### src/rtl/am2910_sequencer.sv
// am2910_sequencer: Am2910-style microprogram sequencer.
// Produces the next control-store address (yout) each cycle from the opcode,
// the condition input, the microPC, the loop/count register R and a LIFO
// return stack. yout is combinational; all state moves on the next posedge.
module am2910_sequencer #(
  parameter int AW          = 12,
  parameter int STACK_DEPTH = 5
) (
  input  logic          clock,
  input  logic          reset,
  input  logic [3:0]    instr,
  input  logic [AW-1:0] din,
  input  logic          cc_n,
  input  logic          ccen_n,
  input  logic          rld_n,
  input  logic          ci,
  output logic [AW-1:0] yout,
  output logic          full_n,
  output logic          pl_n,
  output logic          map_n,
  output logic          vect_n
);

  localparam int             SPW     = $clog2(STACK_DEPTH + 1);
  localparam logic [SPW-1:0] SP_FULL = SPW'(STACK_DEPTH);

  typedef enum logic [3:0] {
    JZ   = 4'd0,  CJS  = 4'd1,  JMAP = 4'd2,  CJP  = 4'd3,
    PUSH = 4'd4,  JSRP = 4'd5,  CJV  = 4'd6,  JRP  = 4'd7,
    RFCT = 4'd8,  RPCT = 4'd9,  CRTN = 4'd10, CJPP = 4'd11,
    LDCT = 4'd12, LOOP = 4'd13, CONT = 4'd14, TWB  = 4'd15
  } op_t;

  logic [AW-1:0]                  upc;
  logic [AW-1:0]                  r;
  logic [SPW-1:0]                 sp;
  logic [STACK_DEPTH-1:0][AW-1:0] stack;

  logic           pass, rnz;
  logic [AW-1:0]  tos, y_nxt;
  logic           do_push, do_pop, do_clr, r_ld, r_dec;
  logic [SPW-1:0] wr_ptr;

  assign pass = ccen_n | ~cc_n;
  assign rnz  = |r;
  // An empty stack reads as address 0.
  assign tos  = (sp == '0) ? '0 : stack[sp - SPW'(1)];

  // Opcode decode: next address plus the stack / R side effects it implies.
  always_comb begin
    y_nxt   = upc;
    do_push = 1'b0;
    do_pop  = 1'b0;
    do_clr  = 1'b0;
    r_ld    = 1'b0;
    r_dec   = 1'b0;
    case (op_t'(instr))
      JZ:   begin y_nxt = '0; do_clr = 1'b1; end
      CJS:  begin y_nxt = pass ? din : upc; do_push = pass; end
      JMAP: y_nxt = din;
      CJP:  y_nxt = pass ? din : upc;
      PUSH: begin y_nxt = upc; do_push = 1'b1; r_ld = pass; end
      JSRP: begin y_nxt = pass ? din : r; do_push = 1'b1; end
      CJV:  y_nxt = pass ? din : upc;
      JRP:  y_nxt = pass ? din : r;
      RFCT: begin y_nxt = rnz ? tos : upc; r_dec = rnz; do_pop = ~rnz; end
      RPCT: begin y_nxt = rnz ? din : upc; r_dec = rnz; end
      CRTN: begin y_nxt = pass ? tos : upc; do_pop = pass; end
      CJPP: begin y_nxt = pass ? din : upc; do_pop = pass; end
      LDCT: begin y_nxt = upc; r_ld = 1'b1; end
      LOOP: begin y_nxt = pass ? upc : tos; do_pop = pass; end
      CONT: y_nxt = upc;
      TWB: begin
        if (rnz) begin
          y_nxt  = pass ? upc : tos;
          r_dec  = 1'b1;
          do_pop = pass;
        end else begin
          y_nxt  = pass ? upc : din;
          do_pop = 1'b1;
        end
      end
      default: y_nxt = upc;
    endcase
  end

  // A push onto a full stack overwrites the top entry instead of growing.
  assign wr_ptr = (sp == SP_FULL) ? SP_FULL - SPW'(1) : sp;

  assign yout   = reset ? '0 : y_nxt;
  assign full_n = reset | (sp != SP_FULL);
  assign map_n  = reset | (instr != JMAP);
  assign vect_n = reset | (instr != CJV);
  assign pl_n   = ~reset & ((instr == JMAP) | (instr == CJV));

  // State update: microPC increment, R load/decrement, stack push/pop/clear.
  always_ff @(posedge clock) begin
    if (reset) begin
      upc   <= '0;
      r     <= '0;
      sp    <= '0;
      stack <= '0;
    end else begin
      upc <= yout + AW'(ci);

      // An external load of R takes priority over anything the opcode wants.
      if (!rld_n)     r <= din;
      else if (r_ld)  r <= din;
      else if (r_dec) r <= r - AW'(1);

      if (do_clr) begin
        sp <= '0;
      end else if (do_push) begin
        stack[wr_ptr] <= upc;
        if (sp != SP_FULL) sp <= sp + SPW'(1);
      end else if (do_pop && sp != '0) begin
        sp <= sp - SPW'(1);
      end
    end
  end

endmodule

### config.mk
export PLATFORM = asap7
export DESIGN_NAME = am2910_sequencer
export DESIGN_NICKNAME = d
export VERILOG_FILES = /design/src/rtl/am2910_sequencer.sv
export SDC_FILE = /design/constraint.sdc
export NUM_CORES = 1
export LEC_CHECK = 0
export ABC_AREA = 1
export BUFFER_PORTS_ARGS = -buffer_cell BUFx2_ASAP7_75t_R
export CORE_MARGIN = 0.75
export CORE_UTILIZATION = 60
export CORNER = TC
export DETAILED_ROUTE_END_ITERATION = 12
export PLACE_DENSITY = 0.8
export SLEW_MARGIN = 40
export SYNTH_ARGS = -nofsm -noshare
export SYNTH_HDL_FRONTEND = slang
export SYNTH_SLANG_ARGS = --single-unit
### constraint.sdc
# times in ps, capacitances in fF
create_clock -name clock -period 435 [get_ports clock]
set_input_delay 21.75 -clock clock [delete_from_list [all_inputs] [get_ports clock]]
set_output_delay 21.75 -clock clock [all_outputs]
set_load 3 [all_outputs]
==> impl_metrics.tcl, run 1 <==
set metrics [dict create \
    synthToLayoutAreaGrowth_pct 12.7 \
    synth_top_area_share_pct 23.4 \
    clkTransAtPathRegs_ps 33 \
    netlist_instances 943 \
    yosysTopAreaCell "DFFHQNx1" \
    gp_congestion 0.590 \
    grt_max_degree 57 \
    hold_violations 0 \
    die_area_um2 223 \
    avgSynthCellArea_um2 0.115 \
    post-place-cells 1057 \
    n_antenna_cell 0 \
    crit_path_start_kind "flop" \
    rows 49 \
    worstMarginPinSlew_ps 118 \
    drv_cap 0 \
    first_global_vias 7661 \
    fin_crit_sh_pct 99.4 \
    synth_xor_area_share_pct 1.84 \
    cp.arrival_ps 410 \
    min_period_ps 432 \
    rsz0062_at_grt "true" \
    io_buffers 37 \
    layout_common_cells "NAND2x1, INVx1, NOR2x1, DFFHQNx1, OAI21x1" \
    layout.cells.non_filler 1137 \
    place_worst_setup_slack_ps 16.9 \
    start_util_pct 61.2 \
    p_per_area_nw_per_um2 5510 \
    drt_iter0_drc 241 \
    cts_tree "done" \
    layout_commonest_cell "NAND2x1" \
    hold_class "input port to flop" \
    ys_seq_elements 87 \
    yosys-top-cells-area "DFFHQNx1, NAND2x1, NOR2x1, OAI21x1, OA211x2" \
    wl_mm 2.47 \
    critPathKind "flop to output port" \
    endpoint_kind "output port" \
    syn-cell-area_um2 108 \
    root_buffer "BUFx4" \
    overflow 0 \
    clk_latency_ps 71 \
    fin_nets 1056 \
    yosysWarnings 1 \
    core_um2 177 \
    htree_levels 3 \
    grtUsageTotal_pct 13.6 \
    max_freq_ghz 2.31 \
    holdPathStages 4 \
    yosysUniqueCellTypes 38 \
    vias 8616 \
    yosysSeqAreaShare_pct 23.4 \
    fp.dieW_um 14.9 \
    grt_pass1_wl_mm 3.89 \
    final_max_slew_viol_count 0 \
    maxSlewHeadroom_pct 63.0 \
    synth_fa_ha_area_share_pct 0 \
    leakage_nw 114 \
    viasPerCell 7.58 \
    peakVddDrop_uv 2450 \
    cp_data_required_time_ps 413 \
    layout-drive-gt1-share_pct 30.5 \
    synth_top_flop_cell "DFFHQNx1" \
    io_pins 38 \
    r2r_cells 19 \
    firstDrtPassIters 4 \
    synthSimpleGateAreaFrac_pct 33.4 \
    die_y_um 14.9 \
    setup_violations 0 \
    synthesis.nets 965 \
    antenna_left 0 \
    cts.sinks 87 \
    clockBufferDepth 2 \
    drc 0 \
    setup_ws_ps 2.79 \
    routedWlPerCell_um 2.17 \
    critical_path.max_fanout 4 \
    async_reset_ff_share_pct 0 \
    outcome "complete, no violations" \
    cts_buffers 9 \
    synth_compound_area_share_pct 32.4 \
    synth_comb_area_leader "simple AND/OR/NAND/NOR gates" \
    fin_worst_skew_ps 5.40 \
    place_hpwl_mm 1.77 \
]
## final cells by class
| type | count | area [um^2] |
|---|---|---|
| multi-input combinational | 690 | 73.6 |
| sequential | 87 | 25.4 |
| timing repair buffer | 132 | 12.2 |
| inverter | 114 | 5.37 |
| fill | 914 | 54.9 |
| clock inverter | 7 | 1.95 |
| clock buffer | 9 | 0.919 |
| tap | 98 | 2.86 |
## through the flow
stage	setup TNS, ps	total power [mW]	cell area, um^2	utilization, %	hold slack (ps)
after floorplan	0	0.455	108	-	37.7
after global placement	0	0.482	113	63.6	55.7
after detailed placement	0	0.483	113	63.6	55.9
after CTS	0	0.656	119	67.4	0.128
after global routing	-40.7	0.691	122	69.0	0.714
final	0	0.673	122	69.0	1.93
## where the power goes
group	internal [mW]	switching (mW)	total (mW)
combinational	0.0984	0.144	0.243
sequential	0.254	0.0137	0.268
clock	0.0526	0.110	0.162
## cell usage after synthesis (9+ instances only)
cell	n
AND2x2	28
AND3x1	19
AO21x1	34
AOI21x1	66
BUFx2	39
DFFHQNx1	87
INVx1	105
NAND2x1	153
NAND3x1	22
NOR2x1	102
NOR2x2	10
NOR3x1	9
OA211x2	67
OA21x2	30
OAI21x1	72
OAI22x1	15
OR3x1	15
## registers in the layout, summed over array words and instances, names as in the netlist
register / cells
r: 12
sp: 3
stack: 60
upc: 12
## cell families (layout without fill, tap and decap cells)
family | after synthesis | count (layout)
xor+xnor | 12 | 12
simple gates | 373 | 373
buf+inv | 166 | 262
flops | 87 | 87
compound gates | 305 | 305
## repair_timing
action,4_1_cts,5_1_grt
gates resized for setup,13,20
endpoints found under the hold margin,11,2
hold buffers,12,2
gates cloned,1,0
setup buffers,26,24
endpoints found under the setup margin,11,11
pin swaps,10,26
## routing by layer
layer / wire length, um / share of wire (%) / vias up / GRT usage, %
M2: 869 / 35 / 4595 / 32.5
M3: 1220 / 49 / 638 / 27.8
M6: 0 / 0 / 0 / 0
M7: 0 / 0 / - / 0
M4: 337 / 14 / 57 / 3.28
M1: - / - / 3326 / -
M5: 43 / 1.7 / 0 / 2.04
## worst paths after layout
path | start | endpoint | slack [ps]
max | sp[0] | yout[11] | 3
min | din[3] | r[3] | 2
max reg2reg | sp[0] | upc[6] | 9
min reg2reg | stack[26] | stack[26] | 82
## worst max-delay path: stages (launching register included)
cell and delay (ps):
DFFHQNx1 63, BUFx6f 26, BUFx6f 19, NOR2x2 13
INVx4 14, NOR2x1 11, OR4x1 35, AO21x2 31
AOI21x1 20, NOR2x1 15, AOI211x1 22, NAND3x1 15
OAI21x1 20, INVx1 11, BUFx3 22
(Power assumes the default switching activity.)
==> run 2: changes to the inputs <==
--- a/config.mk
+++ b/config.mk
@@ -11,7 +11,7 @@
 export CORE_UTILIZATION = 60
 export CORNER = TC
 export DETAILED_ROUTE_END_ITERATION = 12
-export PLACE_DENSITY = 0.8
+export PLACE_DENSITY = 0.82
 export SLEW_MARGIN = 40
 export SYNTH_ARGS = -nofsm -noshare
 export SYNTH_HDL_FRONTEND = slang
==> constraint.sdc (replaced) <==
# times in ps, capacitances in fF
create_clock -name clock -period 429 [get_ports clock]
set_input_delay 21.45 -clock clock [delete_from_list [all_inputs] [get_ports clock]]
set_output_delay 21.45 -clock clock [all_outputs]
set_load 3 [all_outputs]
==> run 2 against run 1 <==
The flow now finishes with violations (setup timing); sequential power increased by 1%; final cell count increased by 1.1%; die area unchanged; sequential share of layout area about the same; worst hold slack improved by 0.80 ps; critical path type unchanged; highest routed layer unchanged.
==> impl_metrics.tcl, run 2 (synthesized netlist as in run 1, its figures left out) <==
set metrics [dict create \
    vias 8866 \
    slowest_stage "DFFHQNx1" \
    largestRegisters "stack x60, r x12, upc x12" \
    fin_nets 1070 \
    final_max_slew_viol_count 0 \
    peakVddDrop_uv 2330 \
    leakage_nw 116 \
    fin_crit_sh_pct 101 \
    firstDrtPassIters 4 \
    maxSlewHeadroom_pct 63.1 \
    antenna_left 0 \
    cts_tree "done" \
    drc 0 \
    hold_class "input port to flop" \
    io_pins 38 \
    cts_buffers 9 \
    min_period_ps 433 \
    critPathKind "flop to output port" \
    setup_tns_ps -3.53 \
    cts.sinks 87 \
    core_um2 177 \
    layout_commonest_cell "NAND2x1" \
    p_total_mw 0.699 \
    gp_congestion 0.587 \
    clockBufferDepth 2 \
    r2r-start "sp[1]" \
    crit_chain "BUFx6f -> NAND2x2 -> NOR2x1 -> OR4x1 -> AO21x2 -> AOI21x1 -> NOR2x1 -> AOI211x1 -> NAND3x1 -> OAI21x1 -> INVx1 -> BUFx3" \
    fp.dieW_um 14.9 \
    htree_levels 3 \
    hold_start "din[0]" \
    viasPerCell 7.71 \
    drt_iter0_drc 208 \
    clkTransAtPathRegs_ps 30 \
    layout_common_cells "NAND2x1, INVx1, NOR2x1, BUFx3, DFFHQNx1" \
    r2r_setup_slack_ps 10 \
    cp_common_cell "NOR2x1" \
    start_util_pct 61.2 \
    r2r_cells 15 \
    design_area_um2 123 \
    r2r_end "upc[8]" \
    routedWlPerCell_um 2.18 \
    cp_data_required_time_ps 408 \
    die_area_um2 223 \
    setup_violations 1 \
    place_worst_setup_slack_ps 1.31 \
    slowest_delay_ps 67 \
    n_antenna_cell 0 \
    outcome "finished, violations left" \
    overflow 0 \
    first_global_vias 7764 \
    postLayoutCoreUtil_pct 69.2 \
    worstMarginPinSlew_ps 118 \
    wl_mm 2.51 \
    p_per_area_nw_per_um2 5700 \
    violations "setup timing" \
    hold_violations 0 \
    layout-drive-gt1-share_pct 31.1 \
    holdPathStages 3 \
    grtUsageTotal_pct 13.2 \
    grt_pass1_wl_mm 3.83 \
    place_hpwl_mm 1.82 \
    rsz0062_at_grt "true" \
    clk_latency_ps 67 \
    root_buffer "BUFx4" \
    endpoint_kind "output port" \
    largest_reg_flops 60 \
    synthToLayoutAreaGrowth_pct 13.0 \
    crit_path_start_kind "flop" \
    dpl-instance-area_um2 114 \
    rows 49 \
    grt_max_degree 31 \
    setup_ws_ps -3.53 \
    hold_end "r[0]" \
    io_buffers 37 \
    critical_path.max_fanout 7 \
    cp.arrival_ps 411 \
    fin_worst_skew_ps 5.02 \
    top_register "stack" \
    drv_cap 0 \
    max_freq_ghz 2.31 \
    die_y_um 14.9 \
]
[run 2: cell count changes in the layout (fill, tap and decap cells not counted), sizes merged]
cell,previous run,this run
CKINVDC,5,1
BUF,141,158
[run 2: cell type report]
cell class	instances	area, um^2
clock buffer	12	1.68
clock inverter	3	0.583
fill	922	54.6
inverter	114	5.38
multi-input combinational	690	73.5
sequential	87	25.4
tap	98	2.86
timing repair buffer	146	13.2
[run 2: where the power goes]
| part | internal (mW) | switching, mW | total, mW |
|---|---|---|---|
| clock | 0.0806 | 0.0940 | 0.175 |
| combinational | 0.104 | 0.148 | 0.252 |
| sequential | 0.258 | 0.0142 | 0.272 |
[run 2: worst max-delay path by stage]
stage / to / slack [ps] / start
3_5_place_dp: upc[9] / 1 / r[1]
4_1_cts: yout[11] / -5 / sp[0]
5_1_grt: yout[11] / -11 / sp[0]
3_3_place_gp: upc[11] / 10 / r[1]
2_1_floorplan: upc[6] / 24 / sp[0]
6_report: yout[11] / -4 / sp[1]
[run 2: through the flow]
| stage | instances | hold WS, ps |
|---|---|---|
| finish | 1150 | 2.73 |
| global route | 1150 | 0.559 |
| CTS | 1114 | 0.260 |
| detailed placement | 1067 | 56.6 |
| global placement | 1067 | 55.8 |
| floorplan | 943 | 37.4 |
[run 2: routing by layer]
metal / routed length [um] / GRT usage (%) / share of wire, % / up-vias
M7: 0 / 0 / 0 / -
M5: 45 / 2.61 / 1.8 / 0
M3: 1240 / 26.8 / 49 / 665
M1: - / - / - / 3353
M2: 882 / 31.9 / 35 / 4789
M4: 338 / 2.50 / 13 / 59
M6: 0 / 0 / 0 / 0
[run 2: critical path, delay by kind of cell, from the launching register on]
| family | cells | cell delay [ps] |
|---|---|---|
| AND/OR/NAND/NOR | 5 | 114 |
| AO/OA/AOI/OAI | 4 | 94 |
| flip-flops | 1 | 67 |
| buffers and inverters | 3 | 64 |
[run 2: what timing repair did]
| item | in CTS | in global routing |
|---|---|---|
| cloned | 0 | 1 |
| hold buffers | 8 | 2 |
| setup buffers | 24 | 33 |
| resized for setup | 9 | 19 |
| hold endpoints to repair | 8 | 2 |
| endpoints found under the setup margin | 13 | 14 |
| pin swaps | 8 | 28 |
==> run 3: changes to the inputs <==
--- a/config.mk
+++ b/config.mk
@@ -7,6 +7,7 @@
 export LEC_CHECK = 0
 export ABC_AREA = 1
 export BUFFER_PORTS_ARGS = -buffer_cell BUFx2_ASAP7_75t_R
+export CORE_ASPECT_RATIO = 0.8
 export CORE_MARGIN = 0.75
 export CORE_UTILIZATION = 60
 export CORNER = TC
==> run 3 against run 2 <==
The flow still finishes with violations (setup timing); worst setup slack worse by 17 ps; final cell count increased by 1.4%; maximum frequency fell by 3.9%; core utilization rose by 1.8 points; global-route usage up 0.53 points; largest cell class unchanged.
==> impl_metrics.tcl, run 3 (synthesized netlist as in run 1, its figures left out) <==
set metrics [dict create \
    r2r_setup_slack_ps -3 \
    hold_end "r[3]" \
    setup_violations 13 \
    hold_class "input port to flop" \
    hold_start "din[3]" \
    peakVddDrop_uv 2860 \
    design_area_um2 127 \
    wl_mm 2.61 \
    cts_tree "done" \
    drt_iter0_drc 226 \
    crit_path_start_kind "flop" \
    maxSlewHeadroom_pct 62.9 \
    grt.m3_usage_pct 27.0 \
    first_global_vias 7768 \
    antenna_left 0 \
    grt-busiest-layer "M2" \
    grt_max_degree 41 \
    place_hpwl_mm 1.81 \
    m2_usage_pct 34.0 \
    fin_crit_sh_pct 105 \
    htree_levels 3 \
    cp_num_buf_inv 4 \
    fin_nets 1095 \
    setup_ws_ps -20.9 \
    cp_data_required_time_ps 408 \
    holdPathStages 4 \
    firstDrtPassIters 4 \
    slowest_delay_ps 69 \
    outcome "finished, violations left" \
    vias 8933 \
    fin_worst_skew_ps 5.94 \
    die_y_um 13.5 \
    viasPerCell 7.66 \
    root_buffer "BUFx4" \
    n_antenna_cell 0 \
    final_max_slew_viol_count 0 \
    io_pins 38 \
    io_buffers 37 \
    fp.dieW_um 16.5 \
    routedWlPerCell_um 2.24 \
    grtUsageTotal_pct 13.7 \
    min_period_ps 450 \
    r2r_end "upc[10]" \
    hold_violations 0 \
    overflow 0 \
    top_register "stack" \
    p_per_area_nw_per_um2 5780 \
    layout_common_cells "NAND2x1, INVx1, BUFx3, NOR2x1, DFFHQNx1" \
    grtUsagem4_pct 3.38 \
    critical_path.max_fanout 4 \
    gp_congestion 0.594 \
    leakage_nw 124 \
    critPathKind "flop to output port" \
    cp.arrival_ps 428 \
    drv_cap 0 \
    grt_pass1_wl_mm 3.93 \
    p_total_mw 0.732 \
    r2r-start "sp[1]" \
    core_um2 178 \
    crit_cells 13 \
    cts.sinks 87 \
    violations "setup timing" \
    layout-drive-gt1-share_pct 33.6 \
    start_util_pct 60.8 \
    endpoint_kind "output port" \
    largest_reg_flops 60 \
    drc 0 \
    layout_commonest_cell "NAND2x1" \
    path_delay_family "compound AO/OA/AOI/OAI gates" \
    cts_buffers 9 \
    largestRegisters "stack x60, r x12, upc x12" \
    clk_latency_ps 70 \
    max_freq_ghz 2.22 \
    rows 44 \
    slowest_stage "DFFHQNx1" \
    die_area_um2 224 \
    synthToLayoutAreaGrowth_pct 16.7 \
    rsz0062_at_grt "true" \
    dpl-instance-area_um2 114 \
    r2r_cells 16 \
    clockBufferDepth 2 \
    worstMarginPinSlew_ps 119 \
    crit_chain "BUFx6f -> NAND2x2 -> BUFx6f -> NOR2x1 -> OR4x1 -> AO21x2 -> AOI21x1 -> NOR2x1 -> AOI211x1 -> NAND3x1 -> OAI21x1 -> INVx1 -> BUFx3" \
    clkTransAtPathRegs_ps 33 \
]
[run 3: changes by cell type in the layout (fill, tap and decap cells not counted), moves of 2 or more]
cell / previous run / this run
BUFx6f: 13 / 23
NAND3x1: 22 / 19
BUFx12f: 1 / 4
NAND3x2: 0 / 3
BUFx3: 91 / 101
NAND2x1: 152 / 150
NAND2x2: 9 / 11
INVx2: 2 / 6
INVx1: 104 / 102
[run 3: worst min-delay path: cells and delay by family]
| kind | cells | cell delay [ps] |
|---|---|---|
| compound gates | 2 | 29 |
| buf+inv | 1 | 23 |
| simple gates | 1 | 15 |
[run 3: worst max path at each step]
stage	startpoint	end
floorplan	sp[0]	upc[6]
global placement	sp[1]	upc[9]
detailed placement	sp[1]	upc[11]
CTS	sp[1]	yout[11]
global route	sp[1]	yout[11]
finish	sp[1]	yout[11]
[run 3: per-layer routing]
| metal | share of wire (%) | wire (um) |
|---|---|---|
| M2 | 36 | 926 |
| M3 | 47 | 1230 |
| M4 | 15 | 404 |
| M5 | 1.6 | 41 |
| M6 | 0.23 | 6 |
| M7 | 0 | 0 |
[run 3: metrics by stage]
step	instances	setup TNS [ps]	hold WS, ps	util [%]	worst slack, ps
final	1166	-116	1.20	71.0	-20.9
after global routing	1166	-345	0.692	71.0	-36.4
after CTS	1126	-33.6	0.275	68.1	-12.4
after detailed placement	1060	0	55.4	63.7	4.37
after global placement	1060	0	55.6	63.7	13.7
after floorplan	943	0	37.4	-	24.0
[run 3: power breakdown]
part | switching (mW) | total [mW] | internal, mW
combinational | 0.157 | 0.280 | 0.123
sequential | 0.0142 | 0.272 | 0.258
clock | 0.107 | 0.180 | 0.0731
total | 0.278 | 0.732 | 0.454
[run 3: cell type report]
cell class	instances	area, um^2
inverter	114	5.38
timing repair buffer	170	16.3
fill	841	51.8
clock inverter	6	1.37
sequential	87	25.4
timing repair inverter	1	0.0583
multi-input combinational	690	74.1
tap	88	2.57
clock buffer	10	1.36
[run 3: repair_timing]
item	4_1_cts	5_1_grt
pin swaps	26	44
gates cloned	0	2
endpoints found under the setup margin	12	17
endpoints found under the hold margin	12	1
hold buffers	13	1
resized for setup	22	34
setup buffers	37	37
